File: src/rtl/process_scheduler_pkg.sv
// process_scheduler_pkg
//   Shared definitions for the round-robin process scheduler:
//   - QUANTUM_W : width of the quantum register and the slice countdown
//   - sched_state_t : scheduler FSM states
//   - pid_width() : process-id width for a given context count (minimum 1)
package process_scheduler_pkg;

  localparam int QUANTUM_W = 16;

  typedef enum logic [2:0] {
    ST_RUN,
    ST_SAVE,
    ST_SELECT,
    ST_RESTORE,
    ST_IDLE
  } sched_state_t;

  function automatic int pid_width(input int n);
    return (n > 2) ? $clog2(n) : 1;
  endfunction

endpackage

File: src/rtl/process_scheduler_if.sv
// process_scheduler_if
//   Bundle between the control unit / PC bank and the scheduler.
//   Control side -> scheduler:
//     halt        datapath stall, freezes the slice countdown
//     quantumLoad load a new quantum from quantumIn[15:0]
//     quantumIn   new quantum value
//     procStart   mark procStartId alive and fresh
//     procStartId process to start
//     yieldReq    running process gives up its slice
//     exitReq     running process terminates
//   Scheduler -> control side / PC bank:
//     pId         running process index (PC bank select)
//     freeze      datapath must not update state this cycle
//     pcReset     one-cycle request to clear the PC of pId
//     ctxSwitch   one-cycle pulse, pId changed this cycle
//     idle        no process alive
//   master: driven by the control unit (or a testbench); slave: the scheduler.
interface process_scheduler_if #(
  parameter int DATA_WIDTH = 32,
  parameter int PID_W      = 1
);

  logic                  halt;
  logic                  quantumLoad;
  logic [DATA_WIDTH-1:0] quantumIn;
  logic                  procStart;
  logic [PID_W-1:0]      procStartId;
  logic                  yieldReq;
  logic                  exitReq;
  logic [PID_W-1:0]      pId;
  logic                  freeze;
  logic                  pcReset;
  logic                  ctxSwitch;
  logic                  idle;

  modport master (
    output halt, quantumLoad, quantumIn, procStart, procStartId, yieldReq, exitReq,
    input  pId, freeze, pcReset, ctxSwitch, idle
  );

  modport slave (
    input  halt, quantumLoad, quantumIn, procStart, procStartId, yieldReq, exitReq,
    output pId, freeze, pcReset, ctxSwitch, idle
  );

endinterface

File: src/rtl/process_scheduler_rr_next_select.sv
// rr_next_select
//   Combinational wrap-around priority pick. Returns the first set bit of
//   alive_i strictly after cur_i in ascending order, wrapping, with cur_i
//   itself considered last.
//   alive_i : alive mask, one bit per process
//   cur_i   : currently running process id
//   next_o  : selected process id (cur_i when nothing is alive)
//   valid_o : at least one process alive
module rr_next_select #(
  parameter int NPROCESS = 2,
  parameter int PID_W    = 1
) (
  input  logic [NPROCESS-1:0] alive_i,
  input  logic [PID_W-1:0]    cur_i,
  output logic [PID_W-1:0]    next_o,
  output logic                valid_o
);

  always_comb begin
    int unsigned cand;
    next_o  = cur_i;
    valid_o = 1'b0;
    cand    = 0;
    // offset NPROCESS lands back on cur_i, giving it the lowest priority
    for (int unsigned off = 1; off <= NPROCESS; off++) begin
      cand = (32'(cur_i) + off) % NPROCESS;
      if (!valid_o && alive_i[cand[PID_W-1:0]]) begin
        next_o  = cand[PID_W-1:0];
        valid_o = 1'b1;
      end
    end
  end

endmodule

File: src/rtl/process_scheduler.sv
// process_scheduler
//   Round-robin, time-sliced scheduler owning the process-select index of
//   the per-process PC bank. A slice of Q cycles gives exactly Q unstalled
//   RUN cycles; a switch costs SAVE/SELECT/RESTORE (3 frozen cycles), a
//   self-resume SAVE/SELECT (2). Quantum 0 disables preemption.
//   Ports:
//     clock : system clock, all state on the rising edge
//     reset : asynchronous active-low reset
//     sch   : process_scheduler_if slave (requests in, pId/freeze/... out)
//   All outputs are decodes of registered state.
module process_scheduler
  import process_scheduler_pkg::*;
#(
  parameter int DATA_WIDTH      = 32,
  parameter int NPROCESS        = 2,
  parameter int QUANTUM_DEFAULT = 16,
  parameter int PID_W           = pid_width(NPROCESS)
) (
  input logic               clock,
  input logic               reset,
  process_scheduler_if.slave sch
);

  localparam logic [PID_W:0] NPROC_L = (PID_W + 1)'(NPROCESS);

  sched_state_t         state_q, state_d;
  logic [PID_W-1:0]     pid_q, pid_d;
  logic [NPROCESS-1:0]  alive_q, alive_d;
  logic [NPROCESS-1:0]  fresh_q, fresh_d;
  logic [QUANTUM_W-1:0] quantum_q, quantum_d;
  logic [QUANTUM_W-1:0] count_q, count_d;

  logic [PID_W-1:0]     sel_next;
  logic                 sel_valid;
  logic                 start_ok;
  logic                 exit_ok;
  logic                 expire;

  generate
    if (DATA_WIDTH > QUANTUM_W) begin : g_unused_hi
      logic unused_quantum_hi;
      assign unused_quantum_hi = ^sch.quantumIn[DATA_WIDTH-1:QUANTUM_W];
    end
  endgenerate

  rr_next_select #(
    .NPROCESS (NPROCESS),
    .PID_W    (PID_W)
  ) u_rr_next_select (
    .alive_i (alive_q),
    .cur_i   (pid_q),
    .next_o  (sel_next),
    .valid_o (sel_valid)
  );

  always_ff @(posedge clock or negedge reset) begin
    if (!reset) begin
      state_q   <= ST_RUN;
      pid_q     <= '0;
      alive_q   <= NPROCESS'(1);
      fresh_q   <= '0;
      quantum_q <= QUANTUM_W'(QUANTUM_DEFAULT);
      count_q   <= QUANTUM_W'(QUANTUM_DEFAULT);
    end else begin
      state_q   <= state_d;
      pid_q     <= pid_d;
      alive_q   <= alive_d;
      fresh_q   <= fresh_d;
      quantum_q <= quantum_d;
      count_q   <= count_d;
    end
  end

  always_comb begin
    state_d   = state_q;
    pid_d     = pid_q;
    count_d   = count_q;
    alive_d   = alive_q;
    fresh_d   = fresh_q;
    // the countdown reloads below use quantum_q, so a load only affects the next slice
    quantum_d = sch.quantumLoad ? sch.quantumIn[QUANTUM_W-1:0] : quantum_q;

    start_ok  = sch.procStart && ({1'b0, sch.procStartId} < NPROC_L)
                && !alive_q[sch.procStartId];
    exit_ok   = (state_q == ST_RUN) && sch.exitReq;
    // a zero countdown never reaches 1, so quantum 0 means no preemption
    expire    = (count_q == QUANTUM_W'(1)) && !sch.halt;

    case (state_q)
      ST_RUN: begin
        if (!sch.halt && (count_q != '0)) count_d = count_q - QUANTUM_W'(1);
        if (exit_ok || sch.yieldReq || expire) state_d = ST_SAVE;
      end
      ST_SAVE: state_d = ST_SELECT;
      ST_SELECT: begin
        if (!sel_valid) begin
          state_d = ST_IDLE;
        end else if (sel_next == pid_q) begin
          state_d = ST_RUN;
          count_d = quantum_q;
        end else begin
          // pId moves on entry to RESTORE so the PC bank sees it with ctxSwitch
          state_d = ST_RESTORE;
          pid_d   = sel_next;
        end
      end
      ST_RESTORE: begin
        state_d        = ST_RUN;
        count_d        = quantum_q;
        fresh_d[pid_q] = 1'b0;
      end
      ST_IDLE: if (|alive_q) state_d = ST_SELECT;
      default: state_d = ST_RUN;
    endcase

    if (start_ok) begin
      alive_d[sch.procStartId] = 1'b1;
      fresh_d[sch.procStartId] = 1'b1;
    end
    // applied after the start so an exit on the same id wins
    if (exit_ok) alive_d[pid_q] = 1'b0;
  end

  always_comb begin
    sch.pId       = pid_q;
    sch.freeze    = (state_q != ST_RUN);
    sch.idle      = (state_q == ST_IDLE);
    sch.ctxSwitch = (state_q == ST_RESTORE);
    sch.pcReset   = (state_q == ST_RESTORE) && fresh_q[pid_q];
  end

endmodule

File: src/flat_wrapper.sv
// flat-port wrapper written by rule: the top's interface ports become plain ports
module process_scheduler_flat import process_scheduler_pkg::*;
#(
  parameter int DATA_WIDTH      = 32,
  parameter int NPROCESS        = 2,
  parameter int QUANTUM_DEFAULT = 16,
  parameter int PID_W           = pid_width(NPROCESS)
)
  (clock, reset, sch_halt, sch_quantumLoad, sch_quantumIn, sch_procStart, sch_procStartId, sch_yieldReq, sch_exitReq, sch_pId, sch_freeze, sch_pcReset, sch_ctxSwitch, sch_idle);
  process_scheduler_if #(.DATA_WIDTH(DATA_WIDTH), .PID_W(PID_W)) sch_i ();
  input logic clock;
  input logic reset;
  input wire logic [$bits(sch_i.halt)-1:0] sch_halt;
  input wire logic [$bits(sch_i.quantumLoad)-1:0] sch_quantumLoad;
  input wire logic [$bits(sch_i.quantumIn)-1:0] sch_quantumIn;
  input wire logic [$bits(sch_i.procStart)-1:0] sch_procStart;
  input wire logic [$bits(sch_i.procStartId)-1:0] sch_procStartId;
  input wire logic [$bits(sch_i.yieldReq)-1:0] sch_yieldReq;
  input wire logic [$bits(sch_i.exitReq)-1:0] sch_exitReq;
  output wire logic [$bits(sch_i.pId)-1:0] sch_pId;
  output wire logic [$bits(sch_i.freeze)-1:0] sch_freeze;
  output wire logic [$bits(sch_i.pcReset)-1:0] sch_pcReset;
  output wire logic [$bits(sch_i.ctxSwitch)-1:0] sch_ctxSwitch;
  output wire logic [$bits(sch_i.idle)-1:0] sch_idle;
  assign sch_i.halt = sch_halt;
  assign sch_i.quantumLoad = sch_quantumLoad;
  assign sch_i.quantumIn = sch_quantumIn;
  assign sch_i.procStart = sch_procStart;
  assign sch_i.procStartId = sch_procStartId;
  assign sch_i.yieldReq = sch_yieldReq;
  assign sch_i.exitReq = sch_exitReq;
  assign sch_pId = sch_i.pId;
  assign sch_freeze = sch_i.freeze;
  assign sch_pcReset = sch_i.pcReset;
  assign sch_ctxSwitch = sch_i.ctxSwitch;
  assign sch_idle = sch_i.idle;
  process_scheduler #(.DATA_WIDTH(DATA_WIDTH), .NPROCESS(NPROCESS), .QUANTUM_DEFAULT(QUANTUM_DEFAULT), .PID_W(PID_W)) u_core (.clock(clock), .reset(reset), .sch(sch_i));
endmodule
File: config.mk
export PLATFORM = asap7
export DESIGN_NAME = process_scheduler_flat
export DESIGN_NICKNAME = d
export VERILOG_FILES = /design/src/rtl/process_scheduler_pkg.sv /design/src/rtl/process_scheduler_if.sv /design/src/rtl/process_scheduler_rr_next_select.sv /design/src/rtl/process_scheduler.sv /design/src/flat_wrapper.sv
export SDC_FILE = /design/constraint.sdc
export NUM_CORES = 1
export LEC_CHECK = 0
export BUFFER_PORTS_ARGS = -buffer_cell BUFx2_ASAP7_75t_R
export CAP_MARGIN = 10
export CORE_ASPECT_RATIO = 1.5
export CORE_MARGIN = 1.2
export CORE_UTILIZATION = 35
export CORNER = BC
export CTS_CLUSTER_SIZE = 25
export DETAILED_ROUTE_END_ITERATION = 12
export REMOVE_ABC_BUFFERS = 1
export SYNTH_ARGS = -nofsm -noshare
export SYNTH_HDL_FRONTEND = slang
export SYNTH_SLANG_ARGS = --single-unit
export TNS_END_PERCENT = 5
File: constraint.sdc
# times in ps, capacitances in fF
create_clock -name clock -period 405 [get_ports clock]
set_input_delay 20.25 -clock clock [delete_from_list [all_inputs] [get_ports clock]]
set_output_delay 20.25 -clock clock [all_outputs]
set_load 2 [all_outputs]
==> impl_summary.log, run 1 <==
INFO  metric sum_of_buffers_and_inverters_on_the_critical_path = 0
INFO  metric yosysSeqAreaShare = 44.3%
INFO  metric global_route.overflow_total = 0
INFO  metric netlist.area_leader.share = 44.3%
INFO  metric fmaxAchievable = 3330 MHz
INFO  metric cp-end-kind = flop
INFO  metric critPathLaunchType = flop
INFO  metric transition_time_of_the_tightest_slew_check_pin = 148 ps
INFO  metric finalCritPeriodShare = 74.1%
INFO  metric fillCellCount = 554
INFO  metric clk_latency_worst_skew_pair = 43 ps
INFO  metric worst-path-max-fanout = 17
INFO  metric floorplan.core_area = 94.9 sq um
INFO  metric synthesis.instances = 238
INFO  metric detail_route.wirelength = 685 um
INFO  metric reg2reg_depth = 5
INFO  metric h-tree-depth = 2
INFO  metric totalNegativeSetupSlack = 0 ps
INFO  metric timing.critical_path.from = u_core.count_q[0]
INFO  metric status = completed
INFO  metric worst_setup_hold_path_clk_slew = 19 ps
INFO  metric post_route_cells_drive_above_1_share = 34.4%
INFO  metric fin_crit = 300 ps
INFO  metric starting_utilization_of_the_core_area = 36.1%
INFO  metric final_antenna_net_count = 0
INFO  metric synth_area = 34.2 sq um
INFO  metric postSynth.asyncResetShare = 100%
INFO  metric timing.critical_path.slowest_stage_cell = OAI21x1_ASAP7_75t_R
INFO  metric place.port_buffers = 28
INFO  metric ys_warns = 1
INFO  metric global_route_wire_length_before_repair = 1.14 mm
INFO  metric slew_viol_final = 0
INFO  metric clock_sink_count = 40
INFO  metric num_vias = 2,587
INFO  metric ys_ff_latch = 40
INFO  metric post-cts-setup-buffer-count = 0
INFO  metric grtUsageTotal = 5.70%
INFO  metric data_arrival_at_the_endpoint_of_the_critical_path = 330 ps
INFO  metric layout_commonest_cell = BUFx2_ASAP7_75t_R
INFO  metric ys_flop_type = DFFASRHQNx1_ASAP7_75t_R
INFO  metric timing.critical_path.max_delay_family = compound AO/OA/AOI/OAI gates
INFO  metric synth.area.top_cells = DFFASRHQNx1_ASAP7_75t_R 44%, AO21x1_ASAP7_75t_R 7.2%, OAI22x1_ASAP7_75t_R 6.0%
INFO  metric timing.critical_path.depth = 5
INFO  metric worst_slew_margin = 53.9%
INFO  metric vias_per_cell = 6.17
INFO  metric setup.worst_path.class = reg2reg
INFO  metric cellLeakagePower = 18.9 nW
INFO  metric vdd.ir_drop.worst = 3.66 mV
INFO  metric dpl.hpwl = 453 um
INFO  metric fp.dieH = 14.5 um
INFO  metric cts_tree = done
INFO  metric die_area = 152 sq um
INFO  metric area_delta_synth_final = 24.6%
INFO  metric most-common-layout-cells = 62 x BUFx2_ASAP7_75t_R, 40 x DFFASRHQNx1_ASAP7_75t_R, 40 x TIEHIx1_ASAP7_75t_R
INFO  metric place_ws = 113 ps
INFO  metric grt_pass1_vias = 2,524
INFO  metric synth.largest_area_cell = DFFASRHQNx1_ASAP7_75t_R
INFO  metric average_size_of_a_mapped_cell = 0.144 sq um
INFO  metric average_wire_per_standard_cell = 1.63 um
INFO  metric clockRootBuffer = BUFx4_ASAP7_75t_R
INFO  metric postLayoutSetupSlackWorst = 105 ps
INFO  metric rsz0062_at_grt = false
INFO  metric cts_made_buffers = 5
INFO  metric drc = 0
INFO  metric synth.distinct_cells = 29
INFO  metric grt_max_degree = 41
INFO  metric finalWeightedCongestion = 0.535
INFO  metric worst_endpoint_required_time = 435 ps
INFO  metric timing.hold.worst.class = in2async
INFO  metric clk_skew = 3.33 ps
INFO  metric maxCapViolations = 0
INFO  metric worstReg2RegStart = u_core.count_q[0]
INFO  metric hold_viol = 0
INFO  metric power-per-cell-area = 18,200 mW/mm^2
INFO  metric crit_path_cell_trace = AND5x2 > AND2x2 > AOI21x1 > OAI21x1 > OA22x2
INFO  metric antenna_cells = 0
INFO  metric worst_path_largest_cell_delay = 74 ps
INFO  metric drt_iter0_markers = 54
INFO  metric setup-violations-final = 0
INFO  metric cts_buffer_depth = 2
INFO  metric std_cell_rows = 44
INFO  metric detailedRoute.firstPassIterationCount = 4
INFO  metric pin_count = 45
INFO  metric num-nets-final = 370
INFO  metric x_dimension_of_the_die = 10.5 um
-- registers in the layout, indices dropped and copies added, names as in the netlist --
| name | cells |
|---|---|
| u_core.alive_q | 2 |
| u_core.state_q | 3 |
| u_core.sch.pId | 1 |
| u_core.quantum_q | 16 |
| u_core.count_q | 16 |
| u_core.fresh_q | 2 |
-- cell type report --
class,count,area [sq um],share of cell area [%]
tie cells,40,1.75,4.10
inverters,25,1.11,2.60
well taps,88,2.57,6.02
multi-input cells,156,16.7,39.0
flip-flops and latches,40,15.2,35.5
clock buffers,6,0.744,1.74
repair buffers,62,4.52,10.6
clock inverters,2,0.160,0.376
-- final timing paths --
path                                  endpoint  slack, ps
setup reg to reg             u_core.count_q[3]        105
setup / recovery             u_core.count_q[3]        105
hold reg to reg              u_core.count_q[7]         39
max in group asynchronous    u_core.alive_q[0]        348
min in group clock         u_core.quantum_q[2]          7
hold / removal             u_core.quantum_q[6]        0.8
-- synth_stat cells, types with 2 or more instances --
cell / n
AND4x1_ASAP7_75t_R: 6
NAND2x1_ASAP7_75t_R: 11
OA21x2_ASAP7_75t_R: 10
OA211x2_ASAP7_75t_R: 17
DFFASRHQNx1_ASAP7_75t_R: 40
AND2x2_ASAP7_75t_R: 5
OR2x2_ASAP7_75t_R: 4
AND5x1_ASAP7_75t_R: 3
AOI21x1_ASAP7_75t_R: 6
NOR2x1_ASAP7_75t_R: 16
OAI21x1_ASAP7_75t_R: 5
AO21x1_ASAP7_75t_R: 28
AND3x1_ASAP7_75t_R: 14
AO32x1_ASAP7_75t_R: 4
AOI22x1_ASAP7_75t_R: 2
BUFx2_ASAP7_75t_R: 14
OAI22x1_ASAP7_75t_R: 14
INVx1_ASAP7_75t_R: 24
XOR2x2_ASAP7_75t_R: 2
OR3x1_ASAP7_75t_R: 2
OA22x2_ASAP7_75t_R: 3
-- power by group --
group	total, mW	leakage, nW	switching [mW]	internal (mW)
clock	0.103	0.723	0.0542	0.0491
sequential	0.278	4.65	0.0725	0.206
combinational	0.397	13.5	0.208	0.189
-- metrics by stage --
stage | total power, mW | std cells | utilization (%) | hold WS [ps] | area, sq um
global placement | 0.667 | 377 | 41.4 | 34.1 | 39.3
CTS | 0.779 | 418 | 44.9 | 0.152 | 42.6
global route | 0.807 | 419 | 44.9 | 3.37 | 42.7
floorplan | 0.607 | 261 | - | -5.54 | 34.7
detailed placement | 0.670 | 377 | 41.4 | 34.3 | 39.3
finish | 0.778 | 419 | 44.9 | 0.840 | 42.7
-- kinds of logic (layout without fill, tap and decap cells) --
family | after synthesis | after routing | synth area share [%]
AND/OR/NAND/NOR | 63 | 63 | 17.4
other | 1 | 40 | 0.128
XOR/XNOR | 2 | 2 | 0.937
flip-flops | 40 | 40 | 44.3
AO/OA/AOI/OAI | 91 | 91 | 30.3
buffers and inverters | 41 | 95 | 6.98
-- metal layers --
layer	vias to the layer above	track usage [%]	wire [um]
M7	-	0	0
M5	0	2.53	33
M1	993	-	-
M4	23	1.19	34
M6	0	0	0
M3	102	12.6	375
M2	1469	11.2	243
-- timing repair --
item                                   CTS  global route
hold buffers                            33             1
endpoints found under the hold margin   20             1
resized for setup                        0             0
(Power assumes the default switching activity.)
==> run 2, diff against run 1 <==
--- a/config.mk
+++ b/config.mk
@@ -5,6 +5,7 @@
 export SDC_FILE = /design/constraint.sdc
 export NUM_CORES = 1
 export LEC_CHECK = 0
+export ABC_AREA = 1
 export BUFFER_PORTS_ARGS = -buffer_cell BUFx2_ASAP7_75t_R
 export CAP_MARGIN = 10
 export CORE_ASPECT_RATIO = 1.5
==> constraint.sdc (replaced) <==
# times in ps, capacitances in fF
create_clock -name clock -period 254 [get_ports clock]
set_input_delay 12.7 -clock clock [delete_from_list [all_inputs] [get_ports clock]]
set_output_delay 12.7 -clock clock [all_outputs]
set_load 2 [all_outputs]
==> run 2 against run 1 <==
First-iteration DRC count shrank 5.6%. Non-clock buffer count up 10. Synthesized cell count grew 12%. Clock skew fell by 1.0 ps. Die area rose by 5.7%. Power up 81%. Maximum frequency is 39% higher. Synthesized area grew 7.1%. Sequential share of layout area shrank 2.8 points. Utilization rose by 0.85 points.
==> impl_summary.log, run 2 <==
INFO  metric status = completed
INFO  metric grt_pass1_vias = 2,533
INFO  metric worst_hold_path.num_cells = 4
INFO  metric ys_ff_latch = 40
INFO  metric detail_route.wirelength = 669 um
INFO  metric detailedRoute.firstPassIterationCount = 3
INFO  metric hold_viol = 0
INFO  metric die_area = 161 sq um
INFO  metric fin_crit = 216 ps
INFO  metric vdd.ir_drop.worst = 6.22 mV
INFO  metric data_arrival_at_the_endpoint_of_the_critical_path = 245 ps
INFO  metric synth.largest_area_cell = DFFASRHQNx1_ASAP7_75t_R
INFO  metric hold_fix_buffers_at_cts = 39
INFO  metric worst-r2r-setup-slack = 38 ps
INFO  metric worst_slew_margin = 56.4%
INFO  metric global_route.overflow_total = 0
INFO  metric final_util = 45.8%
INFO  metric ys_warns = 1
INFO  metric floorplan.core_area = 101 sq um
INFO  metric drt_iter0_markers = 51
INFO  metric instances_no_fill = 463
INFO  metric grtUsageTotal = 5.44%
INFO  metric std_cell_rows = 45
INFO  metric cts_tree = done
INFO  metric global_route_wire_length_before_repair = 1.12 mm
INFO  metric synth_area = 36.7 sq um
INFO  metric finalWeightedCongestion = 0.546
INFO  metric cellLeakagePower = 20.9 nW
INFO  metric critPathLaunchType = flop
INFO  metric drc = 0
INFO  metric crit_path_cell_trace = INVx2 > OAI21x1 > AOI21x1 > NAND2x2 > AOI21x1 > BUFx6f > OR2x2 > NAND2x1
INFO  metric h-tree-depth = 2
INFO  metric clock_sink_count = 40
INFO  metric cp-end-kind = flop
INFO  metric worst-path-max-fanout = 23
INFO  metric timing.critical_path.slowest_stage_cell = DFFASRHQNx1_ASAP7_75t_R
INFO  metric num-nets-final = 412
INFO  metric dr_wl_m4 = 32 um
INFO  metric fillCellCount = 571
INFO  metric num_vias = 2,539
INFO  metric detailroute.wirelength.m3 = 356 um
INFO  metric worst_path_largest_cell_delay = 60 ps
INFO  metric ys_flop_type = DFFASRHQNx1_ASAP7_75t_R
INFO  metric setup.worst_path.class = reg2reg
INFO  metric yosysSeqAreaShare = 41.3%
INFO  metric average_size_of_a_mapped_cell = 0.138 sq um
INFO  metric starting_utilization_of_the_core_area = 36.3%
INFO  metric fmaxAchievable = 4640 MHz
INFO  metric transition_time_of_the_tightest_slew_check_pin = 140 ps
INFO  metric fp.dieH = 14.9 um
INFO  metric min-delay-start = sch_quantumIn[2]
INFO  metric post_route_cells_drive_above_1_share = 28.4%
INFO  metric final_antenna_net_count = 0
INFO  metric final_area = 46.3 sq um
INFO  metric vias_per_cell = 5.48
INFO  metric worstReg2RegStart = u_core.state_q[1]
INFO  metric worstReg2RegEnd = u_core.count_q[12]
INFO  metric postCtsResizedCells = 0
INFO  metric post-cts-setup-buffer-count = 0
INFO  metric layout_top_registers = u_core.count_q x16, u_core.quantum_q x16, u_core.state_q x3
INFO  metric timing.critical_path.max_delay_family = flip-flops
INFO  metric synth.area.top_cells = DFFASRHQNx1_ASAP7_75t_R 41%, NOR2x1_ASAP7_75t_R 10%, OAI21x1_ASAP7_75t_R 7.6%
INFO  metric slew_viol_final = 0
INFO  metric placed_cells = 416
INFO  metric cts_buffer_depth = 2
INFO  metric dpl.hpwl = 471 um
INFO  metric synth.cells.most_frequent = 42 x NOR2x1_ASAP7_75t_R, 40 x DFFASRHQNx1_ASAP7_75t_R, 30 x NAND2x1_ASAP7_75t_R
INFO  metric dpl-instance-area = 42.3 sq um
INFO  metric postSynth.asyncResetShare = 100%
INFO  metric layout_commonest_cell = BUFx2_ASAP7_75t_R
INFO  metric worst_endpoint_required_time = 283 ps
INFO  metric place.port_buffers = 28
INFO  metric antenna_cells = 0
INFO  metric maxCapViolations = 0
INFO  metric sum_of_buffers_and_inverters_on_the_critical_path = 2
INFO  metric reg2reg_depth = 8
INFO  metric cts_made_buffers = 5
INFO  metric power-per-cell-area = 30,400 mW/mm^2
INFO  metric worst_setup_hold_path_clk_slew = 18 ps
INFO  metric pin_count = 45
INFO  metric clockRootBuffer = BUFx4_ASAP7_75t_R
INFO  metric cell_with_the_most_instances_on_the_worst_path = AOI21x1_ASAP7_75t_R
INFO  metric setup-violations-final = 0
INFO  metric x_dimension_of_the_die = 10.8 um
INFO  metric average_wire_per_standard_cell = 1.44 um
INFO  metric grt_max_degree = 41
INFO  metric synthesis.instances = 266
INFO  metric clk_skew = 2.32 ps
INFO  metric netlist.area_leader.share = 41.3%
INFO  metric synth.distinct_cells = 27
INFO  metric total_power = 1.41 mW
INFO  metric clk_latency_worst_skew_pair = 42 ps
INFO  metric synth_most_common_cell = NOR2x1_ASAP7_75t_R
INFO  metric finalCritPeriodShare = 84.9%
INFO  metric drt-m2-wl = 255 um
INFO  metric timing.hold.worst.class = in2reg
INFO  metric rsz0062_at_grt = false
INFO  metric most-common-layout-cells = 67 x BUFx2_ASAP7_75t_R, 42 x NOR2x1_ASAP7_75t_R, 40 x DFFASRHQNx1_ASAP7_75t_R, 40 x TIEHIx1_ASAP7_75t_R, 30 x NAND2x1_ASAP7_75t_R
INFO  metric area_delta_synth_final = 26.1%
INFO  metric whs_endpoint = u_core.quantum_q[2]
## run 2: cell count changes in the layout (fill, tap and decap cells not counted), sizes merged, moves of 12 or more
| cell | change |
|---|---|
| OAI21 | +19 |
| NAND2 | +23 |
| OA211 | -17 |
| BUF | +12 |
| NOR2 | +28 |
| OAI22 | -12 |
## run 2: worst reg2reg max path, stage by stage, from the launching register on
cell,delay [ps]
DFFASRHQNx1_ASAP7_75t_R,60
INVx2_ASAP7_75t_R,23
OAI21x1_ASAP7_75t_R,20
AOI21x1_ASAP7_75t_R,14
NAND2x2_ASAP7_75t_R,13
AOI21x1_ASAP7_75t_R,10
BUFx6f_ASAP7_75t_R,24
OR2x2_ASAP7_75t_R,29
NAND2x1_ASAP7_75t_R,9
## run 2: worst max-delay path by stage
stage	from	slack (ps)	cells past startpoint	to
after floorplan	u_core.count_q[0]	-14	7	u_core.count_q[0]
after global placement	u_core.state_q[1]	46	8	u_core.count_q[12]
after detailed placement	u_core.state_q[1]	43	8	u_core.count_q[12]
after CTS	u_core.state_q[1]	40	8	u_core.count_q[12]
after global routing	u_core.state_q[1]	31	8	u_core.count_q[12]
final	u_core.state_q[1]	38	8	u_core.count_q[12]
## run 2: area by class of cell
cell class	instances	area [sq um]	area share, %
flip-flops and latches	40	15.2	32.8
inverters	30	1.37	2.96
tie cells	40	1.75	3.78
multi-input cells	183	18.8	40.7
clock buffers	8	1.15	2.49
well taps	90	2.62	5.67
repair buffers	72	5.38	11.6
## run 2: metrics by stage
| stage | worst slack, ps | TNS, ps | hold WS [ps] |
|---|---|---|---|
| 6_report | 38.3 | 0 | 3.44 |
| 5_1_grt | 31.3 | 0 | 1.61 |
| 4_1_cts | 39.6 | 0 | 2.00 |
| 3_5_place_dp | 42.9 | 0 | 26.7 |
| 3_3_place_gp | 46.1 | 0 | 26.5 |
| 2_1_floorplan | -13.9 | -136 | -13.1 |
## run 2: cells by family after synthesis
kind of cell,synth area share [%]
buf+inv,7.23
compound gates,24.8
simple gates,25.6
flops,41.3
other cells,0.119
xor+xnor,0.874
## run 2: power by group
part / switching [mW] / internal, mW / total (mW)
Sequential: 0.0965 / 0.328 / 0.425
Combinational: 0.479 / 0.306 / 0.785
Clock: 0.0810 / 0.118 / 0.199
Total: 0.656 / 0.752 / 1.41
## run 2: layer usage
metal | share of wire, % | GRT usage (%) | vias up
M1 | - | - | 1038
M2 | 38 | 11.0 | 1410
M3 | 53 | 11.6 | 68
M4 | 4.8 | 1.62 | 23
M5 | 3.7 | 2.11 | 0
M6 | 0 | 0 | 0
M7 | 0 | 0 | -
==> run 3, diff against run 2 <==
==> constraint.sdc (replaced) <==
# times in ps, capacitances in fF
create_clock -name clock -period 220 [get_ports clock]
set_input_delay 11 -clock clock [delete_from_list [all_inputs] [get_ports clock]]
set_output_delay 11 -clock clock [all_outputs]
set_load 2 [all_outputs]
==> run 3 against run 2 <==
Sequential power up 13%. Clock skew increased by 0.22 ps. Power rose by 18%. Sequential cell count is the same. Setup slack got worse by 31 ps. Sequential share of layout area is 0.41 points lower.
==> impl_summary.log, run 3 (synthesis results as in run 2) <==
INFO  metric floorplan.core_area = 101 sq um
INFO  metric timing.critical_path.max_delay_family = simple AND/OR/NAND/NOR gates
INFO  metric worst_path_largest_cell_delay = 61 ps
INFO  metric std_cell_rows = 45
INFO  metric fmaxAchievable = 4700 MHz
INFO  metric layout_commonest_cell = BUFx2_ASAP7_75t_R
INFO  metric cts_made_buffers = 5
INFO  metric drc = 0
INFO  metric place.port_buffers = 28
INFO  metric timing.critical_path.slowest_stage_cell = DFFASRHQNx1_ASAP7_75t_R
INFO  metric cell_with_the_most_instances_on_the_worst_path = NAND2x2_ASAP7_75t_R
INFO  metric clk_latency_worst_skew_pair = 43 ps
INFO  metric worst_setup_hold_path_clk_slew = 18 ps
INFO  metric num_vias = 2,627
INFO  metric sum_of_buffers_and_inverters_on_the_critical_path = 1
INFO  metric transition_time_of_the_tightest_slew_check_pin = 143 ps
INFO  metric cellLeakagePower = 21.5 nW
INFO  metric setup.worst_path.class = reg2reg
INFO  metric drt_iter0_markers = 17
INFO  metric die_area = 161 sq um
INFO  metric fin_crit = 213 ps
INFO  metric post_route_cells_drive_above_1_share = 29.6%
INFO  metric global_route_wire_length_before_repair = 1.15 mm
INFO  metric setup-violations-final = 0
INFO  metric dpl.hpwl = 509 um
INFO  metric rsz0062_at_grt = false
INFO  metric vdd.ir_drop.worst = 7.09 mV
INFO  metric average_wire_per_standard_cell = 1.48 um
INFO  metric final_antenna_net_count = 0
INFO  metric clk_skew = 2.54 ps
INFO  metric grtUsageTotal = 5.57%
INFO  metric total_power = 1.67 mW
INFO  metric data_arrival_at_the_endpoint_of_the_critical_path = 242 ps
INFO  metric cts_tree = done
INFO  metric clockRootBuffer = BUFx4_ASAP7_75t_R
INFO  metric pin_count = 45
INFO  metric worst_endpoint_required_time = 249 ps
INFO  metric clock_sink_count = 40
INFO  metric cp-end-kind = flop
INFO  metric maxCapViolations = 0
INFO  metric grt_pass1_vias = 2,648
INFO  metric cts_buffer_depth = 2
INFO  metric finalCritPeriodShare = 96.8%
INFO  metric totalNegativeSetupSlack = 0 ps
INFO  metric worst_slew_margin = 55.2%
INFO  metric vias_per_cell = 5.60
INFO  metric crit_path_cell_trace = NAND2x2 > NOR2x2 > OAI21x1 > NAND2x2 > AOI21x1 > BUFx6f > OR2x2 > NAND2x1
INFO  metric x_dimension_of_the_die = 10.8 um
INFO  metric layout_top_registers = u_core.count_q x16, u_core.quantum_q x16, u_core.state_q x3
INFO  metric num-nets-final = 418
INFO  metric slew_viol_final = 0
INFO  metric hold_viol = 0
INFO  metric power-per-cell-area = 35,600 mW/mm^2
INFO  metric starting_utilization_of_the_core_area = 36.3%
INFO  metric global_route.overflow_total = 0
INFO  metric critPathLaunchType = flop
INFO  metric detail_route.wirelength = 692 um
INFO  metric grt_max_degree = 41
INFO  metric timing.hold.worst.class = in2reg
INFO  metric status = completed
INFO  metric most-common-layout-cells = 67 x BUFx2_ASAP7_75t_R, 42 x NOR2x1_ASAP7_75t_R, 40 x DFFASRHQNx1_ASAP7_75t_R, 40 x TIEHIx1_ASAP7_75t_R, 30 x NAND2x1_ASAP7_75t_R
INFO  metric fp.dieH = 14.9 um
INFO  metric antenna_cells = 0
INFO  metric h-tree-depth = 2
INFO  metric worst-path-max-fanout = 16
INFO  metric detailedRoute.firstPassIterationCount = 2
INFO  metric finalWeightedCongestion = 0.545
INFO  metric area_delta_synth_final = 27.7%
[run 3: cell count changes in the layout (fill, tap and decap cells not counted), sizes merged]
cell / previous run / this run
BUF: 80 / 86
[run 3: metal layers]
metal,track usage [%],vias to the layer above,routed length [um]
M7,0,-,0
M6,0,0,0
M2,10.4,1479,248
M4,1.59,20,34
M5,2.14,0,23
M3,12.6,78,385
M1,-,1050,-
[run 3: power breakdown]
part / leakage, nW / internal [mW] / switching [mW]
Clock: 0.989 / 0.136 / 0.0915
Sequential: 4.64 / 0.379 / 0.101
Combinational: 15.9 / 0.382 / 0.578
Total: 21.5 / 0.896 / 0.770
[run 3: what timing repair did]
action,CTS,global route
setup endpoints to repair,0,0
hold buffers,38,1
resized for setup,0,0
setup buffers,0,0
hold endpoints to repair,57,1
[run 3: final cells by class]
class                   count  area (sq um)
repair buffers             78          5.96
clock buffers               8          1.15
well taps                  90          2.62
fillers                   579          54.2
flip-flops and latches     40          15.2
multi-input cells         183          18.8
inverters                  30          1.37
tie cells                  40          1.75
[run 3: worst paths after layout]
kind	startpoint	end	slack [ps]	cells after the start
max	u_core.state_q[0]	u_core.count_q[12]	7	8
min	sch_exitReq	u_core.alive_q[1]	2	4
max reg2reg	u_core.state_q[0]	u_core.count_q[12]	7	8
min reg2reg	u_core.count_q[13]	u_core.count_q[13]	44	1
max in group asynchronous	reset	u_core.quantum_q[4]	162	2
min in group asynchronous	reset	u_core.quantum_q[15]	5	2
[run 3: worst min-delay path: cells and delay by family]
kind            cells  cell delay, ps
buf+inv             2              23
compound gates      1              16
simple gates        1               7
[run 3: stage by stage]
stage	worst slack [ps]	instance area, sq um	instances	utilization (%)	hold slack [ps]
3_3_place_gp	17.3	42.9	422	42.4	24.9
6_report	7.10	46.8	469	46.4	1.62
3_5_place_dp	14.3	42.9	422	42.4	25.0
4_1_cts	10.3	46.8	468	46.3	0.348
5_1_grt	2.55	46.8	469	46.4	0.0604
2_1_floorplan	-47.9	37.1	293	-	-14.8
